## src/rtl/chan_word_collector_pkg.sv

```systemverilog
// Shared configuration, FSM state type and FIFO entry layout for the
// per-channel serial word collector.
package chan_word_collector_pkg;

    localparam int NCH        = 4;
    localparam int WORD_W     = 8;
    localparam int FIFO_DEPTH = 4;

    localparam int CW   = $clog2(NCH);
    localparam int LW   = $clog2(WORD_W + 1);
    localparam int CNTW = $clog2(FIFO_DEPTH + 1);

    typedef enum logic [1:0] {
        IDLE,
        COLLECT,
        FLUSH
    } state_e;

    typedef struct packed {
        logic [CW-1:0]     ch;
        logic              partial;
        logic [LW-1:0]     len;
        logic [WORD_W-1:0] data;
    } fifo_entry_t;

endpackage

```

## src/rtl/chan_word_collector_fifo.sv

```systemverilog
// Synchronous FIFO with combinational head read; a push into a full FIFO
// succeeds when a pop happens in the same cycle.
module cwc_fifo #(
    parameter int W     = 8,
    parameter int DEPTH = 4,
    localparam int AW   = $clog2(DEPTH),
    localparam int CNTW = $clog2(DEPTH + 1)
) (
    input  logic            clk,
    input  logic            rst,
    input  logic            push,
    input  logic [W-1:0]    wdata,
    input  logic            pop,
    output logic [W-1:0]    rdata,
    output logic            full,
    output logic            empty,
    output logic [CNTW-1:0] count
);

    logic [W-1:0]    mem_q [DEPTH];
    logic [AW-1:0]   wr_ptr_q, wr_ptr_d;
    logic [AW-1:0]   rd_ptr_q, rd_ptr_d;
    logic [CNTW-1:0] count_q, count_d;
    logic            do_push, do_pop;

    always_comb begin
        do_pop   = pop && (count_q != '0);
        do_push  = push && ((count_q != CNTW'(DEPTH)) || do_pop);
        wr_ptr_d = wr_ptr_q + AW'(do_push);
        rd_ptr_d = rd_ptr_q + AW'(do_pop);
        count_d  = count_q + CNTW'(do_push) - CNTW'(do_pop);
    end

    always_ff @(posedge clk or negedge rst) begin
        if (!rst) begin
            wr_ptr_q <= '0;
            rd_ptr_q <= '0;
            count_q  <= '0;
            for (int i = 0; i < DEPTH; i++) mem_q[i] <= '0;
        end else begin
            wr_ptr_q <= wr_ptr_d;
            rd_ptr_q <= rd_ptr_d;
            count_q  <= count_d;
            if (do_push) mem_q[wr_ptr_q] <= wdata;
        end
    end

    assign rdata = mem_q[rd_ptr_q];
    assign full  = (count_q == CNTW'(DEPTH));
    assign empty = (count_q == '0);
    assign count = count_q;

endmodule

```

## src/rtl/chan_word_collector.sv

```systemverilog
// Rebuilds WORD_W-bit words per channel from a tagged serial bit stream and
// queues them (plus partial words flushed at frame end) in a shared FIFO.
module chan_word_collector
    import chan_word_collector_pkg::*;
(
    input  logic              clk,
    input  logic              rst,
    input  logic              ser_valid,
    input  logic [CW-1:0]     ser_ch,
    input  logic              ser_bit,
    input  logic              frame_done,
    output logic              out_valid,
    input  logic              out_ready,
    output logic [WORD_W-1:0] out_data,
    output logic [CW-1:0]     out_ch,
    output logic              out_partial,
    output logic [LW-1:0]     out_len,
    output logic [CNTW-1:0]   fifo_count,
    output logic              busy,
    output logic              overflow,
    output logic              proto_err,
    input  logic              clr_err
);

    state_e            state_q, state_d;
    logic [CW-1:0]     scan_q, scan_d;
    logic [WORD_W-1:0] sr_q   [NCH];
    logic [WORD_W-1:0] sr_d   [NCH];
    logic [LW-1:0]     fill_q [NCH];
    logic [LW-1:0]     fill_d [NCH];
    logic              overflow_q, overflow_d;
    logic              proto_err_q, proto_err_d;

    logic        push, pop, can_push, more, ovf_set, perr_set;
    logic        fifo_full, fifo_empty;
    fifo_entry_t push_entry, head;

    always_comb begin
        state_d    = state_q;
        scan_d     = scan_q;
        sr_d       = sr_q;
        fill_d     = fill_q;
        push       = 1'b0;
        push_entry = '0;
        ovf_set    = 1'b0;
        perr_set   = 1'b0;
        pop        = out_ready && !fifo_empty;
        can_push   = !fifo_full || pop;

        // Any non-empty channel left above the scan pointer keeps FLUSH alive.
        more = 1'b0;
        for (int i = 0; i < NCH; i++) begin
            if (i > int'(scan_q) && fill_q[i] != '0) more = 1'b1;
        end

        case (state_q)
            IDLE, COLLECT: begin
                if (ser_valid) begin
                    if (state_q == IDLE) state_d = COLLECT;
                    if (fill_q[ser_ch] == LW'(WORD_W - 1)) begin
                        sr_d[ser_ch]   = '0;
                        fill_d[ser_ch] = '0;
                        if (can_push) begin
                            push       = 1'b1;
                            push_entry = '{ch: ser_ch, partial: 1'b0, len: LW'(WORD_W),
                                           data: {sr_q[ser_ch][WORD_W-2:0], ser_bit}};
                        end else begin
                            ovf_set = 1'b1;
                        end
                    end else begin
                        sr_d[ser_ch]   = {sr_q[ser_ch][WORD_W-2:0], ser_bit};
                        fill_d[ser_ch] = fill_q[ser_ch] + LW'(1);
                    end
                end
                if (state_q == COLLECT && frame_done) begin
                    state_d = FLUSH;
                    scan_d  = '0;
                end
            end
            FLUSH: begin
                perr_set = ser_valid;
                if (fill_q[scan_q] == '0 || can_push) begin
                    if (fill_q[scan_q] != '0) begin
                        push           = 1'b1;
                        push_entry     = '{ch: scan_q, partial: 1'b1, len: fill_q[scan_q],
                                           data: sr_q[scan_q]};
                        sr_d[scan_q]   = '0;
                        fill_d[scan_q] = '0;
                    end
                    scan_d = scan_q + CW'(1);
                    if (!more) begin
                        state_d = IDLE;
                        scan_d  = '0;
                    end
                end
            end
            default: state_d = IDLE;
        endcase

        overflow_d  = ovf_set  || (overflow_q  && !clr_err);
        proto_err_d = perr_set || (proto_err_q && !clr_err);
    end

    always_ff @(posedge clk or negedge rst) begin
        if (!rst) begin
            state_q     <= IDLE;
            scan_q      <= '0;
            overflow_q  <= 1'b0;
            proto_err_q <= 1'b0;
            for (int i = 0; i < NCH; i++) begin
                sr_q[i]   <= '0;
                fill_q[i] <= '0;
            end
        end else begin
            state_q     <= state_d;
            scan_q      <= scan_d;
            overflow_q  <= overflow_d;
            proto_err_q <= proto_err_d;
            sr_q        <= sr_d;
            fill_q      <= fill_d;
        end
    end

    cwc_fifo #(
        .W     ($bits(fifo_entry_t)),
        .DEPTH (FIFO_DEPTH)
    ) u_fifo (
        .clk   (clk),
        .rst   (rst),
        .push  (push),
        .wdata (push_entry),
        .pop   (pop),
        .rdata (head),
        .full  (fifo_full),
        .empty (fifo_empty),
        .count (fifo_count)
    );

    assign out_valid   = !fifo_empty;
    assign out_data    = head.data;
    assign out_ch      = head.ch;
    assign out_partial = head.partial;
    assign out_len     = head.len;
    assign busy        = (state_q != IDLE);
    assign overflow    = overflow_q;
    assign proto_err   = proto_err_q;

endmodule

```

## config.mk

```make
export PLATFORM = asap7
export DESIGN_NAME = chan_word_collector
export DESIGN_NICKNAME = d
export VERILOG_FILES = /design/src/rtl/chan_word_collector_pkg.sv /design/src/rtl/chan_word_collector_fifo.sv /design/src/rtl/chan_word_collector.sv
export SDC_FILE = /design/constraint.sdc
export NUM_CORES = 1
export LEC_CHECK = 0
export BUFFER_PORTS_ARGS = -buffer_cell BUFx2_ASAP7_75t_R
export CORE_ASPECT_RATIO = 2
export CORE_UTILIZATION = 35
export CORNER = BC
export CTS_BUF_LIST = BUFx16f_ASAP7_75t_R
export DETAILED_ROUTE_END_ITERATION = 8
export GPL_TIMING_DRIVEN = 0
export SYNTH_ARGS = -nofsm -noshare
export SYNTH_HDL_FRONTEND = slang
export SYNTH_SLANG_ARGS = --single-unit
```

## constraint.sdc

```tcl
# times in ps, capacitances in fF
create_clock -name clk -period 310 [get_ports clk]
set_input_delay 31 -clock clk [delete_from_list [all_inputs] [get_ports clk]]
set_output_delay 31 -clock clk [all_outputs]
set_load 2 [all_outputs]
```

; ---- Yosys cells after proc, flatten, opt, wreduce, memory -nomap -nowiden
; Cells that the tools add are included.
[word_totals]
ff_bits = 121
latchBits = 0
ram_bits = 0
romBits = 0
input_bits = 9
wordCells = 161
memories = 0
[op_classes]
addsub = 6
n_mul = 0
div_mod_pow = 0
order_cmp = 10
n_eq_ne = 12
shift = 0
mux = 68
n_bitwise = 12
reduce_logical = 34
[ops]
columns = cell, count
row1 = 2-to-1 mux 32 bit, 4
row2 = 2-to-1 mux 15 bit, 8
row3 = bitwise AND 32 bit, 2
row4 = 2-to-1 mux 16 bit, 4
row5 = NOT 32 bit, 2
row6 = one-hot mux 32 bit (2 select lines), 1
row7 = bitwise mux 60 bit, 1
row8 = bitwise AND 16 bit, 2
row9 = binary-select mux 8 bit (select 2 bit), 2
row10 = bitwise mux 32 bit, 1
row11 = demux 8 bit (select 2 bit), 2
row12 = 2-to-1 mux 8 bit, 4
row13 = NOT 16 bit, 2
row14 = one-hot mux 16 bit (2 select lines), 1
row15 = binary-select mux 15 bit (select 2 bit), 1
row16 = demux 15 bit (select 2 bit), 1
row17 = one-hot mux 15 bit (2 select lines), 1
row18 = 2-to-1 mux 4 bit, 6
row19 = binary-select mux 4 bit (select 2 bit), 2
row20 = bitwise mux 16 bit, 1
row21 = demux 4 bit (select 2 bit), 2
row22 = 2-to-1 mux 2 bit, 8
row23 = nonzero test 4 bit, 4
row24 = 2-to-1 mux 7 bit, 2
row25 = other kinds (30), 78

; ---- Longest topological paths before layout
; Gate-level depths: netlist (run 1).
[depth]
depth_word = 11
depth_mapped = 12

; ---- By module
; From an unflattened synthesis (run 1), not the netlist that was laid out.
[unflattened]
cells_unflattened = 779
hier_area_um2 = 106.813
[by_module_without_submodules]
columns = mod, n_inst, cells_each, area_per_inst_um2, seq_area_each_um2
row1 = chan_word_collector, 1, 407, 54.646, 20.470
row2 = cwc_fifo, 1, 372, 52.167, 25.398

; ---- Least setup slack after synthesis (run 1)
; Ideal clock, no wire load.
[synth_path]
path_type = reg-to-reg
from = register scan_q[1]
to = register u_fifo.count_q[2], in the netlist u_fifo.count[2]
setup_ps = 14.7
arrival_time_ps = 269.4
required_time_ps = 295.3
slack_ps = 25.9
stages_incl_launch_ff = 11
n_path_buf = 2
period_less_slack_ps = 284.1
path_cell_list = DFFASRHQNx1 > BUFx6f > BUFx2 > OA211x2 > OR4x1 > OAI21x1 > NAND2x1 > AND2x2 > FAx1 > XNOR2x2 > XNOR2x2
[synth_between]
elab_chain_len = 11
elab_cells_between_ends = 13
[synth_rtl]
columns = item, line
row1 = from (decl), chan_word_collector.sv:26  ; logic [CW-1:0] scan_q, scan_d;
row2 = from (signal assigned), chan_word_collector.sv:116  ; scan_q <= scan_d;
row3 = NOT 2 -> 3 bit (not written as such) *, "chan_word_collector.sv:82, chan_word_collector.sv:83"
row4 = binary-select mux 4 bit (select 2 bit) *, "chan_word_collector.sv:82, chan_word_collector.sv:83"
row5 = 2-to-1 mux 4 bit (not written as such) * (2 in series), "chan_word_collector.sv:82, chan_word_collector.sv:83"
row6 = nonzero test 4 bit / logical NOT 4 bit (equally long branches), "chan_word_collector.sv:83, chan_word_collector.sv:82"
row7 = 2-to-1 mux 1 bit / logical OR 1 bit (equally long branches), "chan_word_collector.sv:83, chan_word_collector.sv:82"
row8 = 2-to-1 mux 1 bit *, chan_word_collector.sv:82  ; if (fill_q[scan_q] == '0 || can_push) begin
row9 = one-hot mux 1 bit (2 select lines) *, chan_word_collector.sv:56  ; case (state_q)
row10 = logical AND 1 bit *, chan_word_collector_fifo.sv:28  ; do_push = push && ((count_q != CNTW'(DEPTH)) || do_pop);
row11 = adder 3 x 1 -> 3 bit *, chan_word_collector_fifo.sv:31  ; count_d = count_q + CNTW'(do_push) - CNTW'(do_pop);
row12 = subtractor 3 x 1 -> 3 bit *, chan_word_collector_fifo.sv:31
row13 = named net u_fifo.count_d[2], chan_word_collector_fifo.sv:23  ; logic [CNTW-1:0] count_q, count_d;
row14 = to (signal assigned), chan_word_collector_fifo.sv:43  ; count_q <= count_d;
row15 = to (decl), chan_word_collector_fifo.sv:23
; Mark *: on every way through the listed nets, which the timed path passes. The rest lies on a longest branch. The select of a mux whose other input is x is not followed.
; A chain may end at the register's enable or synchronous reset.

; ---- Final worst setup path (run 1)
[layout_path]
from = register scan_q[0]
to = register u_fifo.count_q[2], in the netlist u_fifo.count[2]
; Same word-level chain as after synthesis.

==> results of run 1 <==
[per-stage QoR]
stage          power (W)  setup slack, ps
2_1_floorplan    0.00280             25.9
3_3_place_gp     0.00312             5.67
3_5_place_dp     0.00313             4.75
4_1_cts          0.00398             2.40
5_1_grt          0.00410             2.66
6_report         0.00397             11.5
[state kept, by name, summed over array words and instances, names as in the netlist]
register,flops
sr_q,32
state_q,2
overflow,1
scan_q,2
u_fifo.wr_ptr_q,2
proto_err,1
fill_q,16
u_fifo.count,3
u_fifo.rd_ptr_q,2
u_fifo.mem_q,60
[final timing paths]
check,start,end,slack (ps)
max,scan_q[0],u_fifo.count[2],12
min,clr_err,overflow,5
max reg2reg,scan_q[0],u_fifo.count[2],12
min reg2reg,sr_q[7],sr_q[7],40
max in group asynchronous,rst,u_fifo.mem_q[32],205
min in group asynchronous,rst,u_fifo.count[1],10
[worst max-delay path, stage by stage (launching register included)]
cell and delay [ps]:
DFFASRHQNx1 39, BUFx3 21, INVx1 16, OA211x2 33
OR4x1 34, OAI21x1 29, NAND2x2 19, AND2x2 23
FAx1 17, XNOR2x2 29, XNOR2x2 20
[report_power, final]
part           switching (W)  internal, W
registers           0.000301     0.000987
clock network       0.000317     0.000527
logic               0.000898     0.000936
[cell families after synthesis]
| family | after synthesis |
|---|---|
| AOI/OAI and AO/OA | 262 |
| xor gates and xnor gates | 9 |
| and+or+nand+nor | 218 |
| adders and majority gates | 1 |
| DFF | 121 |
| other | 1 |
| buffers and inverters | 134 |
[cell type report]
cell class | instances | area (µm²)
fillers | 1500 | 168
multi-input cells | 490 | 49.8
flip-flops and latches | 121 | 45.9
clock buffers | 17 | 5.45
tie cells | 121 | 5.29
well taps | 178 | 5.19
plain buffers | 54 | 4.75
inverters | 80 | 3.50
repair buffers | 34 | 2.99
clock inverters | 15 | 1.44
[what timing repair did]
action	CTS	global route
endpoints found under the setup margin	0	1
endpoints found under the hold margin	25	0
gates resized for setup	0	1
hold buffers	3	0
[layout by cell type (no fill, tap or decap), types with 2 or more instances in the layout]
master / n
AO32x1: 11
INVx1: 80
AO21x1: 73
OA222x2: 4
BUFx2: 69
OAI21x1: 15
TIEHIx1: 121
DFFASRHQNx1: 121
INVx4: 3
INVx5: 3
OR3x1: 13
AOI21x1: 4
AND3x1: 6
BUFx6f: 9
BUFx16f: 19
BUFx3: 6
OA21x2: 66
AND2x2: 15
NOR2x1: 38
INVx2: 2
BUFx4f: 2
OR2x2: 8
OR4x1: 8
XNOR2x2: 8
AND4x1: 6
NAND2x1: 120
OAI22x1: 34
INVx3: 6
AO21x2: 4
OA211x2: 49
[routing by layer]
| metal | share of wire | GRT usage |
|---|---|---|
| M7 | 0 | 0 |
| M6 | 0 | 0 |
| M5 | 0.036 | 0.0322 |
| M4 | 0.048 | 0.0153 |
| M3 | 0.61 | 0.205 |
| M2 | 0.30 | 0.146 |
==> metrics.md, run 1 <==
| Metric | Value |
|---|---|
| Outcome | completed |
| Via-per-instance ratio | 6.56 |
| Wire length of the first global-routing pass | 3790 µm |
| Xor/xnor share of the synthesized area | 0.0139 |
| Worst slack on hold paths | 4.89 ps |
| Gr ovfl total | 0 |
| Antenna violation net count after detailed routing | 0 |
| Top-area cell type share of the netlist area | 0.441 |
| Warning count from the yosys run | 1 |
| Post-synthesis cell area | 104 µm² |
| Width of the die | 14.2 µm |
| Classification of the worst-slack hold path | input pin to flip-flop |
| Worst slew margin | 0.713 |
| Clock Latency Late Sink | 49 ps |
| Leading post-synthesis cells by instance count | 121 x DFFASRHQNx1, 121 x NAND2x1, 80 x INVx1, 73 x AO21x1, 66 x OA21x2 |
| Leakage power total | 63.2 nW |
| Number of global-route vias before repair | 6905 |
| Setup repair after global routing missed its margin | no |
| Sum of routed wire segments on M2 | 747 µm |
| Synth unique cells | 32 |
| Depth of the CTS H-tree | 4 |
| Category of the worst setup path capture point | flip-flop |
| Critical Path Source Type | flip-flop |
| Critical path start-end classification | flip-flop to flip-flop |
| Fraction of layout instances using a drive strength above 1 | 0.297 |
| Layout Skew | 7.43 ps |
| Area of the die | 374 µm² |
| Average wire per cell in the routed design | 2.23 µm |
| Arrival time reported for the critical path endpoint | 330 ps |
| Area Overhead vs Synth | 19.6% |
| Violation count after the first detailed-routing iteration | 183 |
| Clock tree from TritonCTS | built |
| Clock tree sinks | 121 |
| Buffers from clock root to sink, at most | 2 |
| Area after detailed placement | 117 µm² |
| Initial core utilization | 0.356 |
| M4 routed wirelength | 118 µm |
| Synth Register Bits | 121 |
| Buffers inserted during post-CTS setup optimization | 0 |
| Post-synthesis adder-cell area fraction | 0.00196 |
| Count of placed standard cells including taps | 1075 |
| Simple logic cell fraction of the synthesized area | 0.187 |
| Post-layout instance count excluding filler cells | 1110 |
| Final estimated routing congestion in global placement | 0.592 |
| Die Y-Extent | 26.4 µm |
| First drt pass iteration count | 4 |
| Instance count of the mapped netlist | 746 |
| Clock-pin slew of the registers on the worst-case setup and hold paths | 10 ps |
| Post-layout minimum cycle time | 298 ps |
| Final routed DRC violation total | 0 |
| Period utilization | 0.963 |
| Top achievable clock speed | 3.35 GHz |
| Fin area | 124 µm² |
| Sum of negative setup slack | 0 ps |
| Synth top area cells | DFFASRHQNx1 44%, NAND2x1 10%, OA21x2 6.5% |
| Final core occ | 0.426 |
| Data required, critical path | 342 ps |
| HPWL reported at the end of detailed placement | 1960 µm |
| Max-slew violation count | 0 |
| Clock tree root buffer cell | BUFx16f |
| Worst hold path depth | 3 |
| # rows | 89 |
| Maximum number of pins on one net before global-route repair | 59 |
| TritonCTS Buffers | 17 |
| Top_reg_cell synth | DFFASRHQNx1 |
| Ratio of total power to cell area | 31900 nW/µm² |
| Vias | 7277 |
| Antenna diode instance count | 0 |
| Biggest area consumer among synthesized cells | DFFASRHQNx1 |
| Core region area | 292 µm² |
| Final setup violation count | 0 |
| Largest family of logic cells by synthesized area | compound AO/OA/AOI/OAI gates |
| Sequential cell area fraction in the yosys report | 0.441 |
| Critical path fanouts, max | 10 |
| Async set-or-reset flop fraction in the synthesized netlist | 1.00 |
| Worst-Margin Slew | 91.9 ps |
| Synthesized area per cell | 0.139 µm² |
| VDD IR max | 6280 µV |
| Port buffer count | 29 |
| Total global-route track usage | 0.0834 |
| Amount of wire on M3 after detailed routing | 1520 µm |
| Max-cap viol count | 0 |
| Final wirelength | 2470 µm |
| Post-synthesis compound-gate area fraction | 0.276 |
| NumNets Final | 929 |
| Reg2reg path depth | 10 |
| Number of primary I/O pins | 31 |
| Count of final hold-check violations | 0 |
Note: power is estimated with default switching activity, not from simulation.
==> run 2, diff against run 1 <==
- SETUP_SLACK_MARGIN: default -> 50.0
- clock period: 310 -> 270 ps (I/O delays scaled with it)
==> run 2 against run 1 <==
Via count up 4.7%. Sequential share of layout area down 2.7 points. Sequential power up 16%. Clock power up 12%. Non-clock buffer count up 55. Register-to-register slack worse by 10 ps. Hold slack better by 0.82 ps. Maximum frequency up 11%. Clock-buffer cell count unchanged. Combinational power up 41%. Worst setup slack worse by 10 ps. Sequential cell count unchanged. Largest cell class unchanged. Highest routed layer is now M7.
==> metrics.md, run 2 (synthesis gave the netlist of run 1 again) <==
| Metric | Value |
|---|---|
| Crit Reg-Reg Endpoint | u_fifo.mem_q[45] (was u_fifo.count[2]) |
| Buffers from clock root to sink, at most | 2 (unchanged) |
| Ratio of total power to cell area | 37300 nW/µm² (was 31900 nW/µm²) |
| Crit path launch | scan_q[1] (was scan_q[0]) |
| Crit path largest cell delay | 42 ps (was 39 ps) |
| Final wirelength | 2720 µm (was 2470 µm) |
| Violation count after the first detailed-routing iteration | 196 (was 183) |
| Fraction of layout instances using a drive strength above 1 | 0.359 (was 0.297) |
| Hold path startpoint | ser_valid (was clr_err) |
| Area of the die | 374 µm² (unchanged) |
| Port buffer count | 29 (unchanged) |
| Worst slew margin | 0.689 (was 0.713) |
| Antenna violation net count after detailed routing | 0 (unchanged) |
| Leakage power total | 77.5 nW (was 63.2 nW) |
| Number of global-route vias before repair | 7093 (was 6905) |
| VDD IR max | 8800 µV (was 6280 µV) |
| Multi-input gate area | 51.1 µm² (was 49.8 µm²) |
| Category of the worst setup path capture point | flip-flop (unchanged) |
| Worst r2r src | scan_q[1] (was scan_q[0]) |
| Critical Path Source Type | flip-flop (unchanged) |
| Fin area | 134 µm² (was 124 µm²) |
| Min-Delay Endpoint | state_q[0] (was overflow) |
| Reg-to-reg slack, setup | 2 ps (was 12 ps) |
| Clock-pin slew of the registers on the worst-case setup and hold paths | 9 ps (was 10 ps) |
| Clock Latency Late Sink | 51 ps (was 49 ps) |
| Layout Skew | 6.85 ps (was 7.43 ps) |
| Final core occ | 0.460 (was 0.426) |
| Initial core utilization | 0.356 (unchanged) |
| Top achievable clock speed | 3.73 GHz (was 3.35 GHz) |
| Vias | 7617 (was 7277) |
| Antenna diode instance count | 0 (unchanged) |
| Number of primary I/O pins | 31 (unchanged) |
| Worst hold path depth | 2 (was 3) |
| Core region area | 292 µm² (unchanged) |
| First drt pass iteration count | 4 (unchanged) |
| # rows | 89 (unchanged) |
| Top reg by flops | u_fifo.mem_q (unchanged) |
| Max-slew violation count | 0 (unchanged) |
| Largest regs | u_fifo.mem_q: 60 flops, sr_q: 32 flops, fill_q: 16 flops (unchanged) |
| Worst slack on hold paths | 5.72 ps (was 4.89 ps) |
| Flip-flop count of the largest register, all copies and words added | 60 (unchanged) |
| Period utilization | 0.994 (was 0.963) |
| Critical path cell sequence | BUFx6f > BUFx12f > NAND2x1 > OA211x2 > OR4x1 > OAI21x1 > BUFx3 > AO21x1 > BUFx6f > BUFx12f > OA21x2 (was BUFx3 > INVx1 > OA211x2 > OR4x1 > OAI21x1 > NAND2x2 > AND2x2 > FAx1 > XNOR2x2 > XNOR2x2) |
| Count of final hold-check violations | 0 (unchanged) |
| Clock tree root buffer cell | BUFx16f (unchanged) |
| Die Y-Extent | 26.4 µm (unchanged) |
| Outcome | completed (unchanged) |
| Via-per-instance ratio | 6.54 (was 6.56) |
| TritonCTS Buffers | 17 (unchanged) |
| Reg2reg path depth | 11 (was 10) |
| Clock tree from TritonCTS | built (unchanged) |
| Count of placed standard cells including taps | 1075 (unchanged) |
| Critical path start-end classification | flip-flop to flip-flop (unchanged) |
| Sum of negative setup slack | 0 ps (unchanged) |
| Depth of the CTS H-tree | 4 (unchanged) |
| Worst-Margin Slew | 99.5 ps (was 91.9 ps) |
| Arrival time reported for the critical path endpoint | 299 ps (was 330 ps) |
| Setup repair after global routing missed its margin | yes (was no) |
| NumNets Final | 984 (was 929) |
| Maximum number of pins on one net before global-route repair | 59 (unchanged) |
| Final estimated routing congestion in global placement | 0.594 (was 0.592) |
| Commonest cells after routing, fill and taps aside | 121 x DFFASRHQNx1, 121 x TIEHIx1, 104 x NAND2x1, 79 x INVx1, 70 x AO21x1 (was 121 x DFFASRHQNx1, 121 x TIEHIx1, 120 x NAND2x1, 80 x INVx1, 73 x AO21x1) |
| Fill count | 1522 (was 1500) |
| Data required, critical path | 301 ps (was 342 ps) |
| Area Overhead vs Synth | 29.2% (was 19.6%) |
| Area after detailed placement | 118 µm² (was 117 µm²) |
| Classification of the worst-slack hold path | input pin to flip-flop (unchanged) |
| Final setup violation count | 0 (unchanged) |
| Post-layout instance count excluding filler cells | 1165 (was 1110) |
| Wire length of the first global-routing pass | 4010 µm (was 3790 µm) |
| Total global-route track usage | 0.0894 (was 0.0834) |
| HPWL reported at the end of detailed placement | 1960 µm (about the same) |
| Max-cap viol count | 0 (unchanged) |
| Clock tree sinks | 121 (unchanged) |
| Gr ovfl total | 0 (unchanged) |
| Slowest stage cell on the critical path | DFFASRHQNx1 (unchanged) |
| Width of the die | 14.2 µm (unchanged) |
| Critical path fanouts, max | 10 (unchanged) |
| Average wire per cell in the routed design | 2.33 µm (was 2.23 µm) |
| Footprint of the flip-flops and latches | 45.9 µm² (unchanged) |
| Final routed DRC violation total | 0 (unchanged) |
| Post-layout minimum cycle time | 268 ps (was 298 ps) |
run 2: power by group:
part / internal [W] / total (W) / switching [W]
clock: 0.000600 / 0.000944 / 0.000344
combinational: 0.00141 / 0.00258 / 0.00117
sequential: 0.00113 / 0.00149 / 0.000353
run 2: layer usage:
metal	GRT usage	wire length, µm	vias to the layer above
M7	0	3	-
M6	0	0	2
M5	0.0385	127	2
M4	0.0168	111	61
M3	0.226	1700	315
M2	0.144	769	4357
M1	-	-	2880
run 2: worst max-delay path by stage:
stage                        to  slack, ps  cells after the start
6_report       u_fifo.mem_q[45]          2                     11
3_5_place_dp    u_fifo.count[2]        -22                     10
4_1_cts         u_fifo.count[2]          5                     11
3_3_place_gp    u_fifo.count[2]        -22                     10
5_1_grt         u_fifo.count[2]         -6                     11
2_1_floorplan   u_fifo.count[2]         -3                     11
run 2: area by class of cell:
cell class	count	share of cell area
Buffer	54	0.0527
Clock buffer	17	0.0406
Clock inverter	15	0.00793
Inverter	80	0.0268
Multi-Input combinational cell	490	0.381
Sequential cell	121	0.342
Tap cell	178	0.0387
Tie cell	121	0.0394
Timing Repair Buffer	89	0.0713
run 2: what timing repair did:
item | CTS | global route
endpoints found under the hold margin | 28 | 0
pin swaps | 28 | 28
hold buffers | 6 | 0
setup buffers | 24 | 10
gates cloned | 15 | 3
resized for setup | 79 | 50
setup endpoints to repair | 130 | 130
run 2: per-stage QoR:
step | total power (W) | worst slack [ps]
floorplan | 0.00325 | -3.28
global placement | 0.00362 | -22.1
detailed placement | 0.00363 | -21.8
CTS | 0.00486 | 4.65
global route | 0.00517 | -6.40
finish | 0.00501 | 1.58
run 2: worst max-delay path: cells and delay by family (launching register included):
| kind | cells | cell delay, ps |
|---|---|---|
| AND/OR/NAND/NOR | 2 | 38 |
| buffers and inverters | 5 | 85 |
| flip-flops | 1 | 42 |
| AO/OA/AOI/OAI | 4 | 79 |
==> run 3, diff against run 2 <==
- CELL_PAD_IN_SITES_DETAIL_PLACEMENT: default -> 2
- CELL_PAD_IN_SITES_GLOBAL_PLACEMENT: default -> 2
- PLACE_DENSITY_LB_ADDON: default -> 0.1
- REMOVE_ABC_BUFFERS: default -> 1
==> run 3 against run 2 <==
The run now ends with setup timing unresolved. Clock-buffer cell count stayed put. Power is 1.0% higher. Via count is 4.0% higher. Sequential cell count stayed put. Final area is 1.2% lower. Routed wire length is 15% higher. Critical path depth is 1 higher. Worst setup slack worse by 12 ps.
==> metrics.md, run 3 (synthesis gave the netlist of run 1 again) <==
| Metric | Value |
|---|---|
| Outcome | complete, but fails checks (was completed) |
| Failing checks | setup timing |
| Depth of the CTS H-tree | 4 (unchanged) |
| Core region area | 292 µm² (unchanged) |
| Top achievable clock speed | 3.57 GHz (was 3.73 GHz) |
| Critical path fanouts, max | 5 (was 10) |
| Buffers from clock root to sink, at most | 2 (unchanged) |
| Crit path launch | scan_q[1] (unchanged) |
| Total global-route track usage | 0.103 (was 0.0894) |
| Fraction of layout instances using a drive strength above 1 | 0.351 (was 0.359) |
| Number of primary I/O pins | 31 (unchanged) |
| # rows | 89 (unchanged) |
| Count of placed standard cells including taps | 1028 (was 1075) |
| Final routed DRC violation total | 0 (unchanged) |
| Crit Reg-Reg Endpoint | u_fifo.count[2] (was u_fifo.mem_q[45]) |
| Worst r2r src | scan_q[1] (unchanged) |
| Amount of wire on M3 after detailed routing | 1900 µm (was 1700 µm) |
| Layout Skew | 5.82 ps (was 6.85 ps) |
| Clock tree root buffer cell | BUFx16f (unchanged) |
| VDD IR max | 6970 µV (was 8800 µV) |
| Reg-to-reg slack, setup | -10 ps (was 2 ps) |
| Width of the die | 14.2 µm (unchanged) |
| Arrival time reported for the critical path endpoint | 311 ps (was 299 ps) |
| Wire length of the first global-routing pass | 4600 µm (was 4010 µm) |
| Period utilization | 1.04 (was 0.994) |
| Fin area | 133 µm² (was 134 µm²) |
| Area Overhead vs Synth | 27.6% (was 29.2%) |
| Reg2reg path depth | 12 (was 11) |
| Critical path destination | u_fifo.count[2] (was u_fifo.mem_q[45]) |
| Gr ovfl total | 0 (unchanged) |
| Post-route worst setup slack | -9.94 ps (was 1.58 ps) |
| Clock Latency Late Sink | 49 ps (was 51 ps) |
| Final estimated routing congestion in global placement | 0.553 (was 0.594) |
| Clock tree from TritonCTS | built (unchanged) |
| Final wirelength | 3120 µm (was 2720 µm) |
| TritonCTS Buffers | 17 (unchanged) |
| Area of the die | 374 µm² (unchanged) |
| Overall power | 0.00507 W (was 0.00501 W) |
| Classification of the worst-slack hold path | input pin to flip-flop (unchanged) |
| First drt pass iteration count | 4 (unchanged) |
| Average wire per cell in the routed design | 2.73 µm (was 2.33 µm) |
| Max-cap viol count | 0 (unchanged) |
| Flip-flop count of the largest register, all copies and words added | 60 (unchanged) |
| Worst slew margin | 0.555 (was 0.689) |
| Violation count after the first detailed-routing iteration | 181 (was 196) |
| Sum of routed wire segments on M2 | 1020 µm (was 769 µm) |
| Commonest cells after routing, fill and taps aside | 121 x DFFASRHQNx1, 121 x TIEHIx1, 99 x NAND2x1, 81 x INVx1, 69 x AO21x1 (was 121 x DFFASRHQNx1, 121 x TIEHIx1, 104 x NAND2x1, 79 x INVx1, 70 x AO21x1) |
| Final setup violation count | 35 (was 0) |
| Setup repair after global routing missed its margin | yes (unchanged) |
| Initial core utilization | 0.356 (unchanged) |
| Antenna violation net count after detailed routing | 0 (unchanged) |
| Critical path start-end classification | flip-flop to flip-flop (unchanged) |
| Count of final hold-check violations | 0 (unchanged) |
| Clock-pin slew of the registers on the worst-case setup and hold paths | 8 ps (was 9 ps) |
| Port buffer count | 30 (was 29) |
| Ratio of total power to cell area | 38200 nW/µm² (was 37300 nW/µm²) |
| Top metal layer carrying routed signals | M5 (was M7) |
| Die Y-Extent | 26.4 µm (unchanged) |
| Data required, critical path | 301 ps (about the same) |
| Via-per-instance ratio | 6.93 (was 6.54) |
| Fill count | 1820 (was 1522) |
| NumNets Final | 961 (was 984) |
| Critical Path Source Type | flip-flop (unchanged) |
| Antenna diode instance count | 0 (unchanged) |
| Footprint of the flip-flops and latches | 45.9 µm² (unchanged) |
| Worst-Margin Slew | 142 ps (was 99.5 ps) |
| Vias | 7918 (was 7617) |
| Max-slew violation count | 0 (unchanged) |
| Clock tree sinks | 121 (unchanged) |
| Leakage power total | 75.7 nW (was 77.5 nW) |
| HPWL reported at the end of detailed placement | 1880 µm (was 1960 µm) |
| Largest regs | u_fifo.mem_q: 60 flops, sr_q: 32 flops, fill_q: 16 flops (unchanged) |
| Area after detailed placement | 114 µm² (was 118 µm²) |
| Maximum number of pins on one net before global-route repair | 61 (was 59) |
| Number of global-route vias before repair | 7777 (was 7093) |
| Multi-input gate area | 52.6 µm² (was 51.1 µm²) |
| Category of the worst setup path capture point | flip-flop (unchanged) |
| M4 routed wirelength | 115 µm (was 111 µm) |
| Post-layout minimum cycle time | 280 ps (was 268 ps) |
| Top reg by flops | u_fifo.mem_q (unchanged) |
| Post-layout instance count excluding filler cells | 1142 (was 1165) |
==> run 3: where the power goes <==
group          switching [W]  internal [W]  leakage [nW]
combinational        0.00120       0.00142          55.9
clock               0.000330      0.000591          6.03
sequential          0.000383       0.00113          13.7
total                0.00192       0.00315          75.7
==> run 3: area by class of cell <==
cell class / count / area share
Clock buffer: 17 / 0.0411
Clock inverter: 15 / 0.00659
Inverter: 80 / 0.0270
Multi-Input combinational cell: 498 / 0.396
Sequential cell: 121 / 0.346
Tap cell: 178 / 0.0391
Tie cell: 121 / 0.0399
Timing Repair Buffer: 112 / 0.104
==> run 3: metrics by stage <==
stage               TNS (ps)  setup WS, ps   util  hold slack [ps]
detailed placement    -14142          -156  0.389             34.7
global route            -424         -16.3  0.454             2.27
finish                 -86.9         -9.94  0.454             5.78
floorplan             -11025          -120      -             10.1
global placement      -18724          -189  0.383             40.2
CTS                    -18.9         -10.9  0.451             2.23
==> run 3: worst max-delay path, stage by stage (launching register included) <==
cell	delay, ps
DFFASRHQNx1	41
BUFx6f	17
BUFx16f	16
NAND2x2	6
OA211x2	28
OR4x1	32
OAI21x1	15
BUFx6f	16
NAND2x2	7
AND2x4	16
FAx1	16
XNOR2x2	28
XNOR2x2	20
==> run 3: repair_timing <==
| item | in CTS | in global routing |
|---|---|---|
| hold endpoints to repair | 25 | 0 |
| setup buffers | 52 | 6 |
| hold buffers | 6 | 0 |
| endpoints found under the setup margin | 132 | 129 |
| pin swaps | 66 | 22 |
| resized for setup | 106 | 12 |
| gates cloned | 17 | 1 |
==> run 3: how the worst min path moves through the flow <==
stage                          from                to  slack [ps]  cells past startpoint
after floorplan                 rst         fill_q[0]          10                      0
final                     ser_valid         proto_err           6                      2
after global placement     sr_q[23]          sr_q[23]          40                      1
after global routing      ser_valid         proto_err           2                      2
after detailed placement        rst  u_fifo.mem_q[25]          35                      1
after CTS                 ser_valid         proto_err           2                      2
==> run 3: routing by layer <==
layer	global-route usage	vias to the layer above
M5	0.0291	0
M2	0.190	4754
M1	-	2850
M3	0.253	260
M6	0	0
M4	0.0192	54
M7	0	-
